`src/rtl/jtpinpon_obj_pkg.sv`:
```
// Shared constants, field codes, FSM states and the queued-entry record
// for the PinPon per-line object scheduler.
package jtpinpon_obj_pkg;

    localparam int MAXOBJ = 24;
    localparam int HALF   = 19;

    localparam logic [1:0] FLD_Y    = 2'd0;
    localparam logic [1:0] FLD_CODE = 2'd1;
    localparam logic [1:0] FLD_X    = 2'd2;
    localparam logic [1:0] FLD_ATTR = 2'd3;

    typedef enum logic [2:0] {
        IDLE,
        RD_Y,
        RD_CODE,
        RD_X,
        RD_ATTR,
        PUSH,
        DRAIN
    } sched_state_t;

    typedef struct packed {
        logic [7:0] code;
        logic [7:0] xpos;
        logic [7:0] attr;
        logic [3:0] v;
    } obj_entry_t;

    // Table Y is stored inverted; some entries sit one line lower.
    function automatic logic [7:0] obj_ypos(input logic [7:0] yraw, input logic adj);
        return ~yraw + {7'd0, adj};
    endfunction

endpackage

```
`src/rtl/jtpinpon_objsched_if.sv`:
```
// Valid/ready link between the object scheduler and the object draw engine.
interface jtpinpon_objsched_if;
    logic       dr_valid;
    logic       dr_ready;
    logic [7:0] dr_code;
    logic [7:0] dr_xpos;
    logic [7:0] dr_attr;
    logic [3:0] dr_v;

    modport master (output dr_valid, dr_code, dr_xpos, dr_attr, dr_v, input dr_ready);
    modport slave  (input dr_valid, dr_code, dr_xpos, dr_attr, dr_v, output dr_ready);
endinterface

```
`src/rtl/jtpinpon_objsched_fifo.sv`:
```
// Small synchronous FIFO of queued sprite entries; head is read straight
// from registered storage so it stays stable while the consumer stalls.
module jtpinpon_objsched_fifo
    import jtpinpon_obj_pkg::*;
#(
    parameter int DEPTH = 4
) (
    input  logic       clk,
    input  logic       rst_n,
    input  logic       push,
    input  logic       pop,
    input  logic       flush,
    input  obj_entry_t din,
    output logic       full,
    output logic       empty,
    output obj_entry_t head
);
    localparam int PTR_W = $clog2(DEPTH);
    localparam logic [PTR_W:0] CNT_FULL = (PTR_W+1)'(DEPTH);

    obj_entry_t       mem_q [DEPTH];
    obj_entry_t       mem_d [DEPTH];
    logic [PTR_W-1:0] wr_q, wr_d, rd_q, rd_d;
    logic [PTR_W:0]   cnt_q, cnt_d;
    logic             do_push, do_pop;

    assign full  = (cnt_q == CNT_FULL);
    assign empty = (cnt_q == '0);
    assign head  = mem_q[rd_q];

    always_comb begin
        mem_d   = mem_q;
        wr_d    = wr_q;
        rd_d    = rd_q;
        cnt_d   = cnt_q;
        do_push = push & ~full;
        do_pop  = pop & ~empty;
        if (flush) begin
            wr_d  = '0;
            rd_d  = '0;
            cnt_d = '0;
        end else begin
            if (do_push) begin
                mem_d[wr_q] = din;
                wr_d        = wr_q + PTR_W'(1);
            end
            if (do_pop) begin
                rd_d = rd_q + PTR_W'(1);
            end
            cnt_d = cnt_q + {{PTR_W{1'b0}}, do_push} - {{PTR_W{1'b0}}, do_pop};
        end
    end

    genvar gi;
    generate
        for (gi = 0; gi < DEPTH; gi++) begin : g_mem
            always_ff @(posedge clk or negedge rst_n) begin
                if (!rst_n) mem_q[gi] <= '0;
                else        mem_q[gi] <= mem_d[gi];
            end
        end
    endgenerate

    always_ff @(posedge clk or negedge rst_n) begin
        if (!rst_n) begin
            wr_q  <= '0;
            rd_q  <= '0;
            cnt_q <= '0;
        end else begin
            wr_q  <= wr_d;
            rd_q  <= rd_d;
            cnt_q <= cnt_d;
        end
    end

endmodule

```
`src/rtl/jtpinpon_objsched.sv`:
```
// Per-line object-table scan: reads Y/code/X/attr for each entry, queues
// in-zone sprites for the draw engine. Optional per-line cap: OBJSCHED_LIMIT_EN.
module jtpinpon_objsched
    import jtpinpon_obj_pkg::*;
#(
    parameter int REV_SCAN   = 1,
    parameter int FIFO_DEPTH = 4,
    parameter int LIMIT      = 8
) (
    input  logic                       clk,
    input  logic                       rst_n,
    input  logic                       cen2,
    input  logic                       hinit,
    input  logic [7:0]                 vrender,
    output logic [6:0]                 scan_addr,
    input  logic [7:0]                 scan_dout,
    jtpinpon_objsched_if.master        dr,
    output logic                       line_done,
    output logic                       overflow
);
    localparam logic [4:0] ENTRY_FIRST = (REV_SCAN != 0) ? 5'(MAXOBJ-1) : 5'd0;
    localparam logic [4:0] ENTRY_LAST  = (REV_SCAN != 0) ? 5'd0 : 5'(MAXOBJ-1);

    sched_state_t state_q, state_d;
    logic [4:0]   entry_q, entry_d;
    logic [1:0]   field_q, field_d;
    logic [7:0]   code_q, code_d, xpos_q, xpos_d, attr_q, attr_d;
    logic [3:0]   v_q, v_d;
    logic         inzone_q, inzone_d;
    logic         line_done_q, line_done_d;
    logic         overflow_q, overflow_d;
    logic         hinit_pend_q, hinit_pend_d;
    logic         hinit_q, hinit_d;

    logic         adj, advance, limit_hit;
    logic [7:0]   y, vend;
    logic         fifo_push, fifo_pop, fifo_flush, fifo_full, fifo_empty;
    obj_entry_t   fifo_head;

`ifdef OBJSCHED_LIMIT_EN
    logic [5:0]   pushcnt_q, pushcnt_d;
    assign limit_hit = (pushcnt_q >= 6'(LIMIT));
`else
    logic         unused_limit;
    assign unused_limit = (LIMIT == 0);
    assign limit_hit    = 1'b0;
`endif

    assign adj  = (REV_SCAN != 0) ? (entry_q < 5'(HALF)) : (entry_q > 5'(HALF));
    assign y    = obj_ypos(scan_dout, adj);
    assign vend = vrender + 8'd16;

    always_comb begin
        state_d     = state_q;
        entry_d     = entry_q;
        field_d     = field_q;
        code_d      = code_q;
        xpos_d      = xpos_q;
        attr_d      = attr_q;
        v_d         = v_q;
        inzone_d    = inzone_q;
        line_done_d = line_done_q;
        overflow_d  = overflow_q;
        hinit_d     = hinit;
        fifo_push   = 1'b0;
        fifo_flush  = 1'b0;
        advance     = 1'b0;
`ifdef OBJSCHED_LIMIT_EN
        pushcnt_d   = pushcnt_q;
`endif
        // Rising edge only, so a long hinit pulse restarts the scan once.
        hinit_pend_d = (hinit & ~hinit_q) | (hinit_pend_q & ~cen2);

        if (cen2) begin
            if (hinit_pend_q) begin
                fifo_flush  = (state_q != IDLE);
                overflow_d  = (state_q != IDLE) && (state_q != DRAIN);
                entry_d     = ENTRY_FIRST;
                field_d     = FLD_Y;
                line_done_d = 1'b0;
                state_d     = RD_Y;
`ifdef OBJSCHED_LIMIT_EN
                pushcnt_d   = '0;
`endif
            end else begin
                case (state_q)
                    IDLE: ;
                    RD_Y: begin
                        inzone_d = (y >= vrender) && (y < vend);
                        v_d      = vrender[3:0] - y[3:0] - 4'd1;
                        field_d  = FLD_CODE;
                        state_d  = RD_CODE;
                    end
                    RD_CODE: begin
                        code_d  = scan_dout;
                        field_d = FLD_X;
                        state_d = RD_X;
                    end
                    RD_X: begin
                        xpos_d  = scan_dout;
                        field_d = FLD_ATTR;
                        state_d = RD_ATTR;
                    end
                    RD_ATTR: begin
                        attr_d  = scan_dout;
                        state_d = PUSH;
                    end
                    PUSH: begin
                        if (!inzone_q) begin
                            advance = 1'b1;
                        end else if (limit_hit) begin
                            overflow_d = 1'b1;
                            advance    = 1'b1;
                        end else if (!fifo_full) begin
                            fifo_push = 1'b1;
                            advance   = 1'b1;
`ifdef OBJSCHED_LIMIT_EN
                            pushcnt_d = pushcnt_q + 6'd1;
`endif
                        end
                        if (advance) begin
                            if (entry_q == ENTRY_LAST) begin
                                state_d = DRAIN;
                            end else begin
                                entry_d = (REV_SCAN != 0) ? entry_q - 5'd1 : entry_q + 5'd1;
                                field_d = FLD_Y;
                                state_d = RD_Y;
                            end
                        end
                    end
                    DRAIN: begin
                        if (fifo_empty) begin
                            line_done_d = 1'b1;
                            state_d     = IDLE;
                        end
                    end
                    default: state_d = IDLE;
                endcase
            end
        end
    end

    always_ff @(posedge clk or negedge rst_n) begin
        if (!rst_n) begin
            state_q      <= IDLE;
            entry_q      <= '0;
            field_q      <= FLD_Y;
            code_q       <= '0;
            xpos_q       <= '0;
            attr_q       <= '0;
            v_q          <= '0;
            inzone_q     <= 1'b0;
            line_done_q  <= 1'b1;
            overflow_q   <= 1'b0;
            hinit_pend_q <= 1'b0;
            hinit_q      <= 1'b0;
`ifdef OBJSCHED_LIMIT_EN
            pushcnt_q    <= '0;
`endif
        end else begin
            state_q      <= state_d;
            entry_q      <= entry_d;
            field_q      <= field_d;
            code_q       <= code_d;
            xpos_q       <= xpos_d;
            attr_q       <= attr_d;
            v_q          <= v_d;
            inzone_q     <= inzone_d;
            line_done_q  <= line_done_d;
            overflow_q   <= overflow_d;
            hinit_pend_q <= hinit_pend_d;
            hinit_q      <= hinit_d;
`ifdef OBJSCHED_LIMIT_EN
            pushcnt_q    <= pushcnt_d;
`endif
        end
    end

    // Draw handshake runs every clk, independent of cen2.
    assign fifo_pop = ~fifo_empty & dr.dr_ready;

    jtpinpon_objsched_fifo #(
        .DEPTH (FIFO_DEPTH)
    ) u_fifo (
        .clk   (clk),
        .rst_n (rst_n),
        .push  (fifo_push),
        .pop   (fifo_pop),
        .flush (fifo_flush),
        .din   ('{code: code_q, xpos: xpos_q, attr: attr_q, v: v_q}),
        .full  (fifo_full),
        .empty (fifo_empty),
        .head  (fifo_head)
    );

    assign scan_addr   = {entry_q, field_q};
    assign line_done   = line_done_q;
    assign overflow    = overflow_q;
    assign dr.dr_valid = ~fifo_empty;
    assign dr.dr_code  = fifo_head.code;
    assign dr.dr_xpos  = fifo_head.xpos;
    assign dr.dr_attr  = fifo_head.attr;
    assign dr.dr_v     = fifo_head.v;

endmodule

```
`src/flat_wrapper.sv`:
```
// flat-port wrapper written by rule: the top's interface ports become plain ports
module jtpinpon_objsched_flat import jtpinpon_obj_pkg::*;
#(
    parameter int REV_SCAN   = 1,
    parameter int FIFO_DEPTH = 4,
    parameter int LIMIT      = 8
)
  (clk, rst_n, cen2, hinit, vrender, scan_addr, scan_dout, line_done, overflow, dr_dr_valid, dr_dr_code, dr_dr_xpos, dr_dr_attr, dr_dr_v, dr_dr_ready);
  jtpinpon_objsched_if dr_i ();
  input  logic clk;
  input  logic rst_n;
  input  logic cen2;
  input  logic hinit;
  input  logic [7:0] vrender;
  output logic [6:0] scan_addr;
  input  logic [7:0] scan_dout;
  output logic line_done;
  output logic overflow;
  output wire logic [$bits(dr_i.dr_valid)-1:0] dr_dr_valid;
  output wire logic [$bits(dr_i.dr_code)-1:0] dr_dr_code;
  output wire logic [$bits(dr_i.dr_xpos)-1:0] dr_dr_xpos;
  output wire logic [$bits(dr_i.dr_attr)-1:0] dr_dr_attr;
  output wire logic [$bits(dr_i.dr_v)-1:0] dr_dr_v;
  input wire logic [$bits(dr_i.dr_ready)-1:0] dr_dr_ready;
  assign dr_dr_valid = dr_i.dr_valid;
  assign dr_dr_code = dr_i.dr_code;
  assign dr_dr_xpos = dr_i.dr_xpos;
  assign dr_dr_attr = dr_i.dr_attr;
  assign dr_dr_v = dr_i.dr_v;
  assign dr_i.dr_ready = dr_dr_ready;
  jtpinpon_objsched #(.REV_SCAN(REV_SCAN), .FIFO_DEPTH(FIFO_DEPTH), .LIMIT(LIMIT)) u_core (.clk(clk), .rst_n(rst_n), .cen2(cen2), .hinit(hinit), .vrender(vrender), .scan_addr(scan_addr), .scan_dout(scan_dout), .dr(dr_i), .line_done(line_done), .overflow(overflow));
endmodule
```
`config.mk`:
```
export PLATFORM = ihp-sg13g2
export DESIGN_NAME = jtpinpon_objsched_flat
export DESIGN_NICKNAME = d
export VERILOG_FILES = /design/src/rtl/jtpinpon_obj_pkg.sv /design/src/rtl/jtpinpon_objsched_if.sv /design/src/rtl/jtpinpon_objsched_fifo.sv /design/src/rtl/jtpinpon_objsched.sv /design/src/flat_wrapper.sv
export SDC_FILE = /design/constraint.sdc
export NUM_CORES = 1
export LEC_CHECK = 0
export ABC_AREA = 1
export BUFFER_PORTS_ARGS = -buffer_cell sg13g2_buf_2
export CAP_MARGIN = 40
export CORE_MARGIN = 20
export CORE_UTILIZATION = 40
export CTS_BUF_LIST = sg13g2_buf_4 sg13g2_buf_8
export DETAILED_ROUTE_END_ITERATION = 7
export PLACE_DENSITY_LB_ADDON = 0.05
export SETUP_SLACK_MARGIN = 0.1
export SLEW_MARGIN = 20
export SYNTH_ARGS = -nofsm -noshare
export SYNTH_HDL_FRONTEND = slang
export SYNTH_HIERARCHICAL = 1
export SYNTH_SLANG_ARGS = --single-unit
export TNS_END_PERCENT = 30
```
`constraint.sdc`:
```
create_clock -name clk -period 2.95 [get_ports clk]
set_input_delay 0.1475 -clock clk [delete_from_list [all_inputs] [get_ports clk]]
set_output_delay 0.1475 -clock clk [all_outputs]
set_load 0.01 [all_outputs]
```
After elaboration in Yosys (flattened, before gate mapping)

Cells that the tools add are included.

Add/sub/neg operators: 9
Multiply operators: 0
Divide/modulo/power cells: 0
Magnitude comparators: 6
Eq/ne operators: 13
Shift-type cells: 0
Multiplexer cells: 39
Bitwise gates (word level): 15
Reductions and logical operators: 24

Operator list:

| kind                  | number |
|---|---|
| $bwmux W112           | 1 |
| $mux W28              | 3 |
| $bmux W28 S2          | 1 |
| $demux W28 S2         | 1 |
| $pmux W3 S7           | 1 |
| $mux W5               | 4 |
| $mux W1               | 15 |
| $mux W3               | 5 |
| $reduce_and A3 Y1     | 5 |
| $mux W2               | 7 |
| $eq A3 B3 Y1 const B  | 4 |
| $reduce_and A4 Y1     | 3 |
| $reduce_bool A2 Y1    | 6 |
| $add A8 B1 Y8         | 1 |
| $add A8 B5 Y8 const B | 1 |
| $ge A8 B8 Y1          | 1 |
| $lt A8 B8 Y1          | 1 |
| $not A8 Y8            | 1 |
| $pmux W2 S4           | 1 |
| $eq A3 B2 Y1 const B  | 2 |
| $ge A3 B3 Y1 const B  | 2 |
| $logic_not A3 Y1      | 2 |
| $ne A3 B1 Y1 const B  | 2 |
| $not A1 Y1            | 6 |
| other kinds (20)      | 30 |

Flip-flop bits (word level): 162
Bits in latches: 0
Memory bits (writable): 0
Bits in read-only memories: 0
Word-level logic and storage cells: 137
Memories: 0

Depth between registers and ports, before layout

Gate-level depths: netlist (run 1).

Word-level depth: 10
Depth in mapped cells: 18
Gate-level depth less buffers: 18

By module

Netlist (run 1), hierarchy kept.

Modules (own cells, without submodules):

| module                 | times used | cells each | area an instance (µm²) | sequential area each (µm²) |
|---|---|---|---|---|
| jtpinpon_objsched_fifo | 1          | 606        | 10,056.2               | 5,829.7 |
| jtpinpon_objsched      | 1          | 278        | 4,076.9                | 2,106.5 |

Worst setup path before layout (run 1)

Ideal clock, no wire load.

Kind: register -> register
Start point: reg u_core.entry_q[2]
End point: reg u_core.inzone_q
Arrival: 1,308 ps
Data required time: 2,833 ps
Slack: 1,525 ps
Cell stages (with the launch flop): 16
Buffers on the path: 0
Cells stage by stage: dfrbpq_1 -> nor2_2 -> nand2_2 -> nand2_2 -> nand3_1 -> nor2_2 -> nand3_1 -> nor2_2 -> nand3_1 -> nand2_2 -> nor2b_2 -> nor2_2 -> nand2_2 -> a21oi_2 -> nand2_1 -> nand2_1

Word-level cells in the longest chain between the ends: 4

Ends and longest elaborated chain:

| item                                                | RTL line                 | RTL |
|---|---|---|
| start, declared                                     | jtpinpon_objsched.sv:25  | `logic [4:0] entry_q, entry_d;` |
| start signal, assigned                              | jtpinpon_objsched.sv:162 | `entry_q <= entry_d;` |
| $lt A5 B5 Y1 *                                      | jtpinpon_objsched.sv:49  | `assign adj = (REV_SCAN != 0) ? (entry_q < 5'(HALF)) : (entry_q > 5'(HALF));` |
| $add A8 B1 Y8 *                                     | jtpinpon_obj_pkg.sv:32   | `return ~yraw + {7'd0, adj};` |
| $ge A8 B8 Y1 / $lt A8 B8 Y1 (equally long branches) | jtpinpon_objsched.sv:89  | `inzone_d = (y >= vrender) && (y < vend);` |
| $logic_and A1 B1 Y1 *                               | jtpinpon_objsched.sv:89  |  |
| end signal, assigned                                | jtpinpon_objsched.sv:168 | `inzone_q <= inzone_d;` |
| end, declared                                       | jtpinpon_objsched.sv:29  | `logic inzone_q, inzone_d;` |

Mark *: on every way between the ends. The rest lies on a longest branch, timed or not.
A chain may end at the register's enable or synchronous reset.

Worst setup path after layout (run 1)

Start point: in cen2
End point: reg u_core/u_fifo/mem_q[96] (netlist bit)

Word-level cells in the longest chain between the ends: 3

Ends and longest elaborated chain:

| item                               | RTL line                     | RTL |
|---|---|---|
| start, declared                    | flat_wrapper.sv:12           | `input logic cen2;` |
| $mux W1                            | jtpinpon_objsched.sv:74      | `if (cen2) begin` |
| named net u_core.fifo_push         | jtpinpon_objsched.sv:37      | `logic fifo_push, fifo_pop, fifo_flush, fifo_full, fifo_empty;` |
| $and A1 B1 Y1                      | jtpinpon_objsched_fifo.sv:36 | `do_push = push & ~full;` |
| $reduce_and A2 Y1 (no source line) | --                           |  |
| end signal, assigned by index      | jtpinpon_objsched_fifo.sv:59 | `else mem_q[gi] <= mem_d[gi];` |
| end, declared                      | jtpinpon_objsched_fifo.sv:21 | `obj_entry_t mem_q [DEPTH];` |

The timed path passes the listed nets, and every way through them passes these cells.

==> results of run 1 <==
-- Yosys cell counts --
library cell	instances	area [um2]
a21o_1	2	25.4
a21oi_1	78	708
a21oi_2	2	29.0
a22oi_1	30	325
and2_1	3	27.2
and3_1	2	25.4
buf_1	23	167
buf_2	6	54.4
buf_4	5	72.6
buf_8	14	330
dfrbpq_1	162	7940
inv_1	66	359
inv_2	2	14.5
inv_4	1	10.9
nand2_1	241	1750
nand2_2	12	131
nand2b_1	5	45.4
nand3_1	15	136
nand3b_1	1	12.7
nand4_1	1	10.9
nor2_1	25	181
nor2_2	5	54.4
nor2b_1	7	63.5
nor2b_2	1	12.7
nor3_1	11	99.8
nor4_1	2	21.8
o21ai_1	150	1360
or2_1	1	9.07
xnor2_1	9	131
xor2_1	2	29.0
-- how the worst min path moves through the flow --
stage,cells after the start,end,startpoint,slack [ns]
global placement,1,u_core/hinit_q$_DFF_PN0_,hinit,0.25
finish,1,u_core/xpos_q[7]$_DFFE_PN0P_,rst_n,0.11
global route,4,u_core/v_q[0]$_DFFE_PN0P_,vrender[0],0.09
floorplan,0,u_core/hinit_q$_DFF_PN0_,hinit,0.18
CTS,1,u_core/u_fifo/mem_q[21]$_DFFE_PN0P_,rst_n,0.1
detailed placement,1,u_core/hinit_q$_DFF_PN0_,hinit,0.25
-- critical path: cells and delay by family --
kind / cells / cell delay [ns]
buffers and inverters: 8 / 1.10
and+or+nand+nor: 6 / 0.81
AOI/OAI and AO/OA: 1 / 0.11
-- layout make-up --
type | instances | share of cell area (%)
Clock buffer | 49 | 7.27
Clock inverter | 2 | 0.0685
Inverter | 69 | 2.42
Multi-Input combinational cell | 605 | 32.6
Sequential cell | 162 | 49.9
Timing Repair Buffer | 152 | 7.71
-- cell usage in the layout (no fill, tap or decap), types with 2 or more instances in the layout --
master	n
a21o_1	2
a21oi_1	78
a21oi_2	2
a22oi_1	30
and2_1	3
and3_1	2
buf_1	92
buf_2	58
buf_8	49
dfrbpq_1	162
dlygate4sd3_1	2
inv_1	68
inv_2	2
nand2_1	241
nand2_2	12
nand2b_1	5
nand3_1	15
nor2_1	25
nor2_2	5
nor2b_1	7
nor3_1	11
nor4_1	2
o21ai_1	150
xnor2_1	9
xor2_1	2
-- logic make-up after synthesis --
group | Yosys count | share of synthesized area [%]
AND/OR/NAND/NOR | 332 | 18.3
AO/OA/AOI/OAI | 262 | 17.3
flip-flops | 162 | 56.2
buffers and inverters | 117 | 7.14
XOR/XNOR | 11 | 1.13
-- stage by stage --
step | instances | power, mW | hold WS (ns)
2_1_floorplan | 884 | 4.31 | 0.180
3_3_place_gp | 986 | 4.91 | 0.247
3_5_place_dp | 986 | 4.92 | 0.249
4_1_cts | 1039 | 6.79 | 0.0968
5_1_grt | 1039 | 7.07 | 0.0864
6_report | 1039 | 6.74 | 0.107
-- registers in the layout, summed over array words and instances (netlist names) --
register and cells:
u_core/hinit_q 1, u_core/xpos_q 8, u_core/u_fifo/rd_q 2, u_core/field_q 2
u_core/line_done 1, u_core/u_fifo/wr_q 2, u_core/v_q 4, u_core/overflow 1
u_core/inzone_q 1, u_core/u_fifo/cnt_q 3, u_core/attr_q 8, u_core/entry_q 5
u_core/u_fifo/mem_q 112, u_core/state_q 3, u_core/code_q 8, u_core/hinit_pend_q 1
-- report_power, final --
group          internal [mW]  total, mW  switching (mW)
combinational          0.447       1.35           0.898
clock                   1.22       1.87           0.653
sequential              3.38       3.53           0.144
total                   5.05       6.74            1.70
-- per-layer routing --
| layer | vias up | global-route usage [%] | wire length (um) |
|---|---|---|---|
| Metal1 | 3365 | - | - |
| Metal2 | 3046 | 16.9 | 14200 |
| Metal3 | 117 | 12.5 | 13000 |
| Metal4 | 2 | 0 | 572 |
| Metal5 | - | 0 | 5 |
-- what timing repair did --
action	in CTS	in global routing
hold buffers	2	0
setup endpoints to repair	0	0
hold endpoints to repair	2	0
==> qor.txt, run 1 <==
clk buf depth - 3
Pwr Density - 424 mW/mm2
Total Routing Usage GR - 7.25%
share of cells above drive strength 1 - 12.5%
Fill cells - 2116
initial antenna violation count - 0
Die ar. - 0.0520 mm2
failing checks - max-fanout violations
Tapcell Cnt - 0
CTS tree - done
unrepaired setup endpoints after global routing - no
fin area - 0.0159 mm2
Slew Viols, Final - 0
DRT iter0 DRCs - 289
Crit path top cell by count - buf_1
Leakage - 1250 nW
Worst-Margin Slew - 0.346 ns
post-DP HPWL - 21400 um
area of the multi-input gates - 0.00519 mm2
Max stage delay cell, worst path - dlygate4sd3_1
sequential share of the synthesized area - 56.2%
f_max - 0.498 GHz
crit path DAT - 2.17 ns
Routed Antenna Nets - 0
crit path time final - 2.01 ns
clock root cell - buf_8
maximum number of pins on one net before global-route repair - 17
H-Tree Depth - 5
placed instance area - 0.0147 mm2
clock transition at the registers of the reported paths - 0.03 ns
Fin Setup TNS - 0 ns
max-cap violation count - 0
setup slack after layout - 0.943 ns
Cell Rows - 49
flip-flop and latch area - 0.00794 mm2
type of origin of the critical path - primary input
Via Count - 6530
Die H - 228 um
crit path launch - cen2
crit-path max cell delay - 0.35 ns
vias per cell - 6.28
FF-to-FF setup slack - 0.97 ns
R2R depth - 13
crit path capture - u_core/u_fifo/mem_q[96]$_DFFE_PN0P_
global-route wire length before repair - 43900 um
Period Utilization, post-route - 68.0%
synth unique cells - 30
Cell Area, Synth - 0.0141 mm2
final hold vios - 0
CTS Buf Count - 49
clk sinks - 162
IO buf count - 58
P&R area growth vs syn - 12.5%
worst reg2reg startpoint - u_core/state_q[1]$_DFFE_PN0P_
Placer Congestion - 0.504
post_cts resized - 0
worst-path cell chain - dlygate4sd3_1 -> buf_2 -> inv_1 -> nor2_1 -> inv_1 -> nor4_1 -> nand2_2 -> nor2_2 -> nand2_1 -> inv_2 -> nand2_2 -> buf_1 -> buf_1 -> buf_1 -> o21ai_1
syn nets - 905
DP Worst Slack - 0.991 ns
status - finished with violations
pins over their fanout limit - 1
final setup fails - 0
routed length per instance - 26.8 um
I/O pin cnt - 59
post-layout net count - 1060
grt total ovfl - 0
Layout Utilization - 45.7%
Worst Path Max Fanout - 8
Die X - 228 um
Worst slew margin - 86.2%
kind of critical path - primary input to flop
Post-Synthesis Cells - 884
worst-skew pair later-pin latency - 0.31 ns
VDD IR max - 0.00585 V
HP Class - primary input to async pin
Syn Area/Cell - 16.0 um2
Initial Util - 40.7%
vias in the first global route - 6754
worst r2r dst - u_core/u_fifo/mem_q[96]$_DFFE_PN0P_
total wire length - 27800 um
number of remaining DRC errors - 0
Yosys warnings - 5
Clock Skew - 0.0115 ns
Critical Path Sink Type - flop
DRT Pass-1 Iters - 5
register bit count reported by yosys - 162
Core Box Area - 0.0348 mm2
ant diodes - 0
WP data required - 3.12 ns
postcts setup bufs - 0
(Power assumes the default switching activity.)
==> run 2, diff against run 1 <==
Clock period 2.95 ns to 1.9 ns, I/O delays scaled along.
==> qor.txt, run 2 (synthesis results as in run 1) <==
status - finished with violations
failing checks - max-fanout violations
Worst slew margin - 89.9% (+3.7 points)
Die X - 228 um (unchanged)
DRT iter0 DRCs - 301 (+4.2%)
kind of critical path - flop to flop
global-route wire length before repair - 44600 um (+1.6%)
pins over their fanout limit - 1 (unchanged)
Routed Antenna Nets - 0 (unchanged)
f_max - 0.600 GHz
Tapcell Cnt - 0 (unchanged)
Die ar. - 0.0520 mm2 (unchanged)
clock root cell - buf_8
Worst Path Max Fanout - 8 (unchanged)
hold slack - 0.0653 ns (-0.0421 ns)
Sequential Power Share - 52.2% (about the same)
most frequent cells in the layout - 241 x nand2_1, 162 x dfrbpq_1, 150 x o21ai_1
number of remaining DRC errors - 0 (unchanged)
HP Class - primary input to flop
Via Count - 6570 (+0.61%)
NetSw - 2.65 mW (+56%)
Cell Rows - 49 (unchanged)
initial antenna violation count - 0 (unchanged)
final setup fails - 0 (unchanged)
setup slack after layout - 0.235 ns (-0.709 ns)
Comb pwr share - 20.2% (+0.3 points)
VDD IR max - 0.00712 V (+22%)
Pwr Density - 648 mW/mm2 (+53%)
Die H - 228 um (unchanged)
Core Box Area - 0.0348 mm2 (unchanged)
Layout Utilization - 46.6% (+0.87 points)
clk sinks - 162 (unchanged)
ant diodes - 0 (unchanged)
Worst-Margin Slew - 0.254 ns (-0.0916 ns)
DP Worst Slack - 0.0984 ns (-0.893 ns)
final hold vios - 0 (unchanged)
IO buf count - 58 (unchanged)
WP data required - 2.07 ns (-1.05 ns)
placed instance area - 0.0150 mm2 (+1.7%)
vias in the first global route - 6729 (-0.37%)
post-DP HPWL - 21700 um (+1.3%)
vias per cell - 6.17 (-1.8%)
crit path time final - 1.67 ns
H-Tree Depth - 5 (unchanged)
Fill cells - 2114 (-0.095%)
CTS tree - done
Leakage - 1240 nW (-1.3%)
grt total ovfl - 0 (unchanged)
Critical Path Sink Type - flop
Sw Share - 25.2% (+0.059 points)
Total Routing Usage GR - 7.42% (+0.17 points)
Slew Viols, Final - 0 (unchanged)
Placer Congestion - 0.503 (about the same)
I/O pin cnt - 59 (unchanged)
share of cells above drive strength 1 - 14.3% (+1.8 points)
total wire length - 28600 um (+2.8%)
routed length per instance - 26.9 um (+0.31%)
maximum number of pins on one net before global-route repair - 17 (unchanged)
most common cell after layout, fill and taps aside - nand2_1
Initial Util - 40.7% (unchanged)
P_int - 7.85 mW (+56%)
DRT Pass-1 Iters - 5 (unchanged)
post-layout net count - 1086 (+2.5%)
clock transition at the registers of the reported paths - 0.03 ns (about the same)
type of origin of the critical path - flop
max-cap violation count - 0 (unchanged)
max FFs per register - 112 (unchanged)
Clock Skew - 0.00871 ns (-0.00276 ns)
Fin Setup TNS - 0 ns (unchanged)
Period Utilization, post-route - 87.6%
clock power share - 27.7% (about the same)
Largest Register - u_core/u_fifo/mem_q
worst-skew pair later-pin latency - 0.31 ns (about the same)
fin area - 0.0162 mm2 (+1.9%)
CTS Buf Count - 49 (unchanged)
unrepaired setup endpoints after global routing - no
clk buf depth - 3 (unchanged)
crit path DAT - 1.84 ns (-0.33 ns)
P&R area growth vs syn - 14.6%
==> run 2: cell types whose count changed in the layout (fill, tap and decap cells not counted), sizes merged <==
| cell | before | now |
|---|---|---|
| buf | 199 | 225 |
==> run 2: area by class of cell <==
class / count / area (um2) / share of cell area (%)
Inverter: 69 / 386 / 2.38
Clock inverter: 2 / 10.9 / 0.0672
Timing Repair Buffer: 178 / 1500 / 9.27
Clock buffer: 49 / 1160 / 7.13
Sequential cell: 162 / 7940 / 49.0
Multi-Input combinational cell: 605 / 5210 / 32.2
==> run 2: timing repair <==
item	in CTS	in global routing
setup buffers	0	4
resized for setup	1	4
setup endpoints to repair	4	27
hold buffers	2	0
endpoints found under the hold margin	2	0
pin swaps	0	1
==> run 2: path summary, 6_finish.rpt <==
check | startpoint | to | slack [ns] | cells after the start
setup / recovery | u_core/state_q[1]$_DFFE_PN0P_ | u_core/u_fifo/mem_q[90]$_DFFE_PN0P_ | 0.23 | 13
hold / removal | vrender[0] | u_core/v_q[0]$_DFFE_PN0P_ | 0.07 | 4
setup reg to reg | u_core/state_q[1]$_DFFE_PN0P_ | u_core/u_fifo/mem_q[90]$_DFFE_PN0P_ | 0.23 | 13
hold reg to reg | u_core/u_fifo/mem_q[33]$_DFFE_PN0P_ | u_core/u_fifo/mem_q[33]$_DFFE_PN0P_ | 0.29 | 2
max in group asynchronous | rst_n | u_core/u_fifo/mem_q[45]$_DFFE_PN0P_ | 1.16 | 4
min in group asynchronous | rst_n | u_core/u_fifo/mem_q[22]$_DFFE_PN0P_ | 0.09 | 1
==> run 2: worst max-delay path, cell delays in order (launching register included) <==
cell,delay [ns]
dfrbpq_1,0.22
nand2b_2,0.15
nor2_2,0.09
inv_2,0.06
nor4_2,0.12
nand2_2,0.12
nor2_2,0.10
nand2_1,0.08
inv_2,0.05
nand2_2,0.10
buf_8,0.12
buf_4,0.07
buf_1,0.15
o21ai_1,0.11
==> run 2: power by group through the flow <==
stage | clock network, mW | registers (mW) | logic (mW)
final | 2.91 | 5.48 | 2.12
after global placement | 0 | 5.51 | 2.12
after global routing | 3.10 | 5.53 | 2.39
after CTS | 2.95 | 5.49 | 2.15
after detailed placement | 0 | 5.53 | 2.13
after floorplan | 0 | 5.43 | 1.26
==> run 2: metrics by stage <==
stage	total power, mW	cells
final	10.5	1065
after CTS	10.6	1061
after detailed placement	7.66	1008
after global placement	7.64	1006
after global routing	11.0	1065
after floorplan	6.70	884
==> run 2: per-layer routing <==
layer	track usage (%)	vias up	routed length, um
Metal2	17.6	3045	14600
Metal1	-	3423	-
Metal5	0	-	0
Metal4	0	0	480
Metal3	12.6	102	13600
==> run 3, diff against run 2 <==
Settings changed: CTS_CLUSTER_SIZE set to 7, PLACE_DENSITY_LB_ADDON 0.05 to unset.
==> qor.txt, run 3 (synthesis results as in run 1) <==
Routed Antenna Nets - 0 (unchanged)
global-route wire length before repair - 41700 um (-6.6%)
Placed Cells - 997 (-1.1%)
clk buf depth - 3 (unchanged)
Cell Rows - 49 (unchanged)
CTS Buf Count - 49 (unchanged)
worst-skew pair later-pin latency - 0.30 ns (about the same)
Die X - 228 um (unchanged)
post-layout net count - 1074 (-1.1%)
Layout Utilization - 46.2% (-0.45 points)
crit path DAT - 1.84 ns (about the same)
total wire length - 26300 um (-8.2%)
final hold vios - 0 (unchanged)
kind of critical path - primary input to flop
Worst-Margin Slew - 0.426 ns (+0.172 ns)
Critical Path Sink Type - flop
Placer Congestion - 0.513 (+2.0%)
I/O pin cnt - 59 (unchanged)
Pwr Density - 650 mW/mm2 (+0.23%)
Total Routing Usage GR - 6.86% (-0.57 points)
final setup fails - 0 (unchanged)
VDD IR max - 0.00874 V (+23%)
DRT Pass-1 Iters - 4 (-1)
Fill cells - 2104 (-0.47%)
most frequent cells in the layout - 241 x nand2_1, 162 x dfrbpq_1, 150 x o21ai_1
Metal2 Resource Use GR - 16.1% (-1.4 points)
grt total ovfl - 0 (unchanged)
clock root cell - buf_8
CTS tree - done
Worst slew margin - 83.0% (-6.8 points)
Tapcell Cnt - 0 (unchanged)
DRT iter0 DRCs - 351 (+17%)
number of remaining DRC errors - 0 (unchanged)
routed length per instance - 25.0 um (-7.1%)
max-cap violation count - 0 (unchanged)
clock transition at the registers of the reported paths - 0.03 ns (about the same)
Clock Skew - 0.00690 ns (-0.00181 ns)
Core Box Area - 0.0348 mm2 (unchanged)
initial antenna violation count - 0 (unchanged)
busiest grt layer - Metal2
GR Layer Usage Metal4 - 0% (unchanged)
ant diodes - 0 (unchanged)
type of origin of the critical path - primary input
HP Class - primary input to flop
unrepaired setup endpoints after global routing - yes
Period Utilization, post-route - 88.1% (+0.42 points)
number of non-filler instances in the completed layout - 1053 (-1.1%)
vias per cell - 6.10 (-1.1%)
maximum number of pins on one net before global-route repair - 17 (unchanged)
crit path time final - 1.67 ns (+0.00806 ns)
pins over their fanout limit - 1 (unchanged)
Leakage - 1240 nW (+0.63%)
H-Tree Depth - 5 (unchanged)
Metal3 GRT Util - 11.7% (-0.90 points)
Power Total - 10.4 mW (-0.75%)
vias in the first global route - 6479 (-3.7%)
share of cells above drive strength 1 - 13.4% (-0.88 points)
clk sinks - 162 (unchanged)
max FFs per register - 112 (unchanged)
Worst Path Max Fanout - 8 (unchanged)
most common cell after layout, fill and taps aside - nand2_1
post-DP HPWL - 20300 um (-6.5%)
status - finished with violations
P&R area growth vs syn - 13.5%
Slew Viols, Final - 0 (unchanged)
IO buf count - 58 (unchanged)
WP data required - 2.07 ns (about the same)
failing checks - max-fanout violations
Die ar. - 0.0520 mm2 (unchanged)
Fin Setup TNS - 0 ns (unchanged)
Largest Register - u_core/u_fifo/mem_q
Via Count - 6426 (-2.2%)
Initial Util - 40.7% (unchanged)
f_max - 0.598 GHz (-0.48%)
Die H - 228 um (unchanged)
run 3: cell type report:
cell class,count,area (um2),share of cell area (%)
timing repair buffer,166,1350,8.44
inverter,69,386,2.41
clock buffer,49,1160,7.20
multi-input combinational,605,5200,32.4
clock inverter,2,10.9,0.0678
sequential,162,7940,49.5
run 3: critical path: stages:
cell	delay [ns]
dlygate4sd3_1	0.34
buf_2	0.09
inv_1	0.06
nor2_1	0.16
inv_1	0.09
nor4_2	0.16
nand2_2	0.12
nor2_2	0.10
nand2_1	0.07
inv_2	0.05
nand2_2	0.12
buf_4	0.13
buf_1	0.13
o21ai_1	0.12
run 3: final timing paths:
path,start,endpoint,slack [ns],depth (start not counted)
max reg2reg,u_core/hinit_pend_q$_DFF_PN0_,u_core/u_fifo/mem_q[110]$_DFFE_PN0P_,0.26,11
max,cen2,u_core/u_fifo/mem_q[110]$_DFFE_PN0P_,0.23,14
max in group asynchronous,rst_n,u_core/u_fifo/mem_q[29]$_DFFE_PN0P_,1.17,4
min reg2reg,u_core/attr_q[7]$_DFFE_PN0P_,u_core/attr_q[7]$_DFFE_PN0P_,0.29,2
min in group asynchronous,rst_n,u_core/u_fifo/mem_q[17]$_DFFE_PN0P_,0.17,2
min,scan_dout[7],u_core/xpos_q[7]$_DFFE_PN0P_,0.06,3
run 3: per-stage QoR:
stage | area (um2) | worst slack (ns) | hold WS (ns)
2_1_floorplan | 14100 | 0.475 | 0.127
3_3_place_gp | 14800 | 0.273 | 0.195
3_5_place_dp | 14800 | 0.205 | 0.196
4_1_cts | 16000 | 0.189 | 0.0439
5_1_grt | 16000 | 0.0877 | 0.0548
6_report | 16000 | 0.227 | 0.0614
run 3: timing repair:
action	in CTS	in global routing
hold buffers	2	0
setup buffers	0	3
setup endpoints to repair	0	99
gates resized for setup	0	3
hold endpoints to repair	2	0
run 3: power breakdown:
part	switching (mW)	internal [mW]	total, mW
logic	1.35	0.694	2.04
clock network	1.01	1.89	2.90
registers	0.232	5.25	5.48
total	2.59	7.83	10.4
run 3: metal layers:
metal | part of all wire [%] | routed length (um)
Metal2 | 51 | 13300
Metal3 | 48 | 12500
Metal4 | 1.9 | 489
Metal5 | 0 | 0
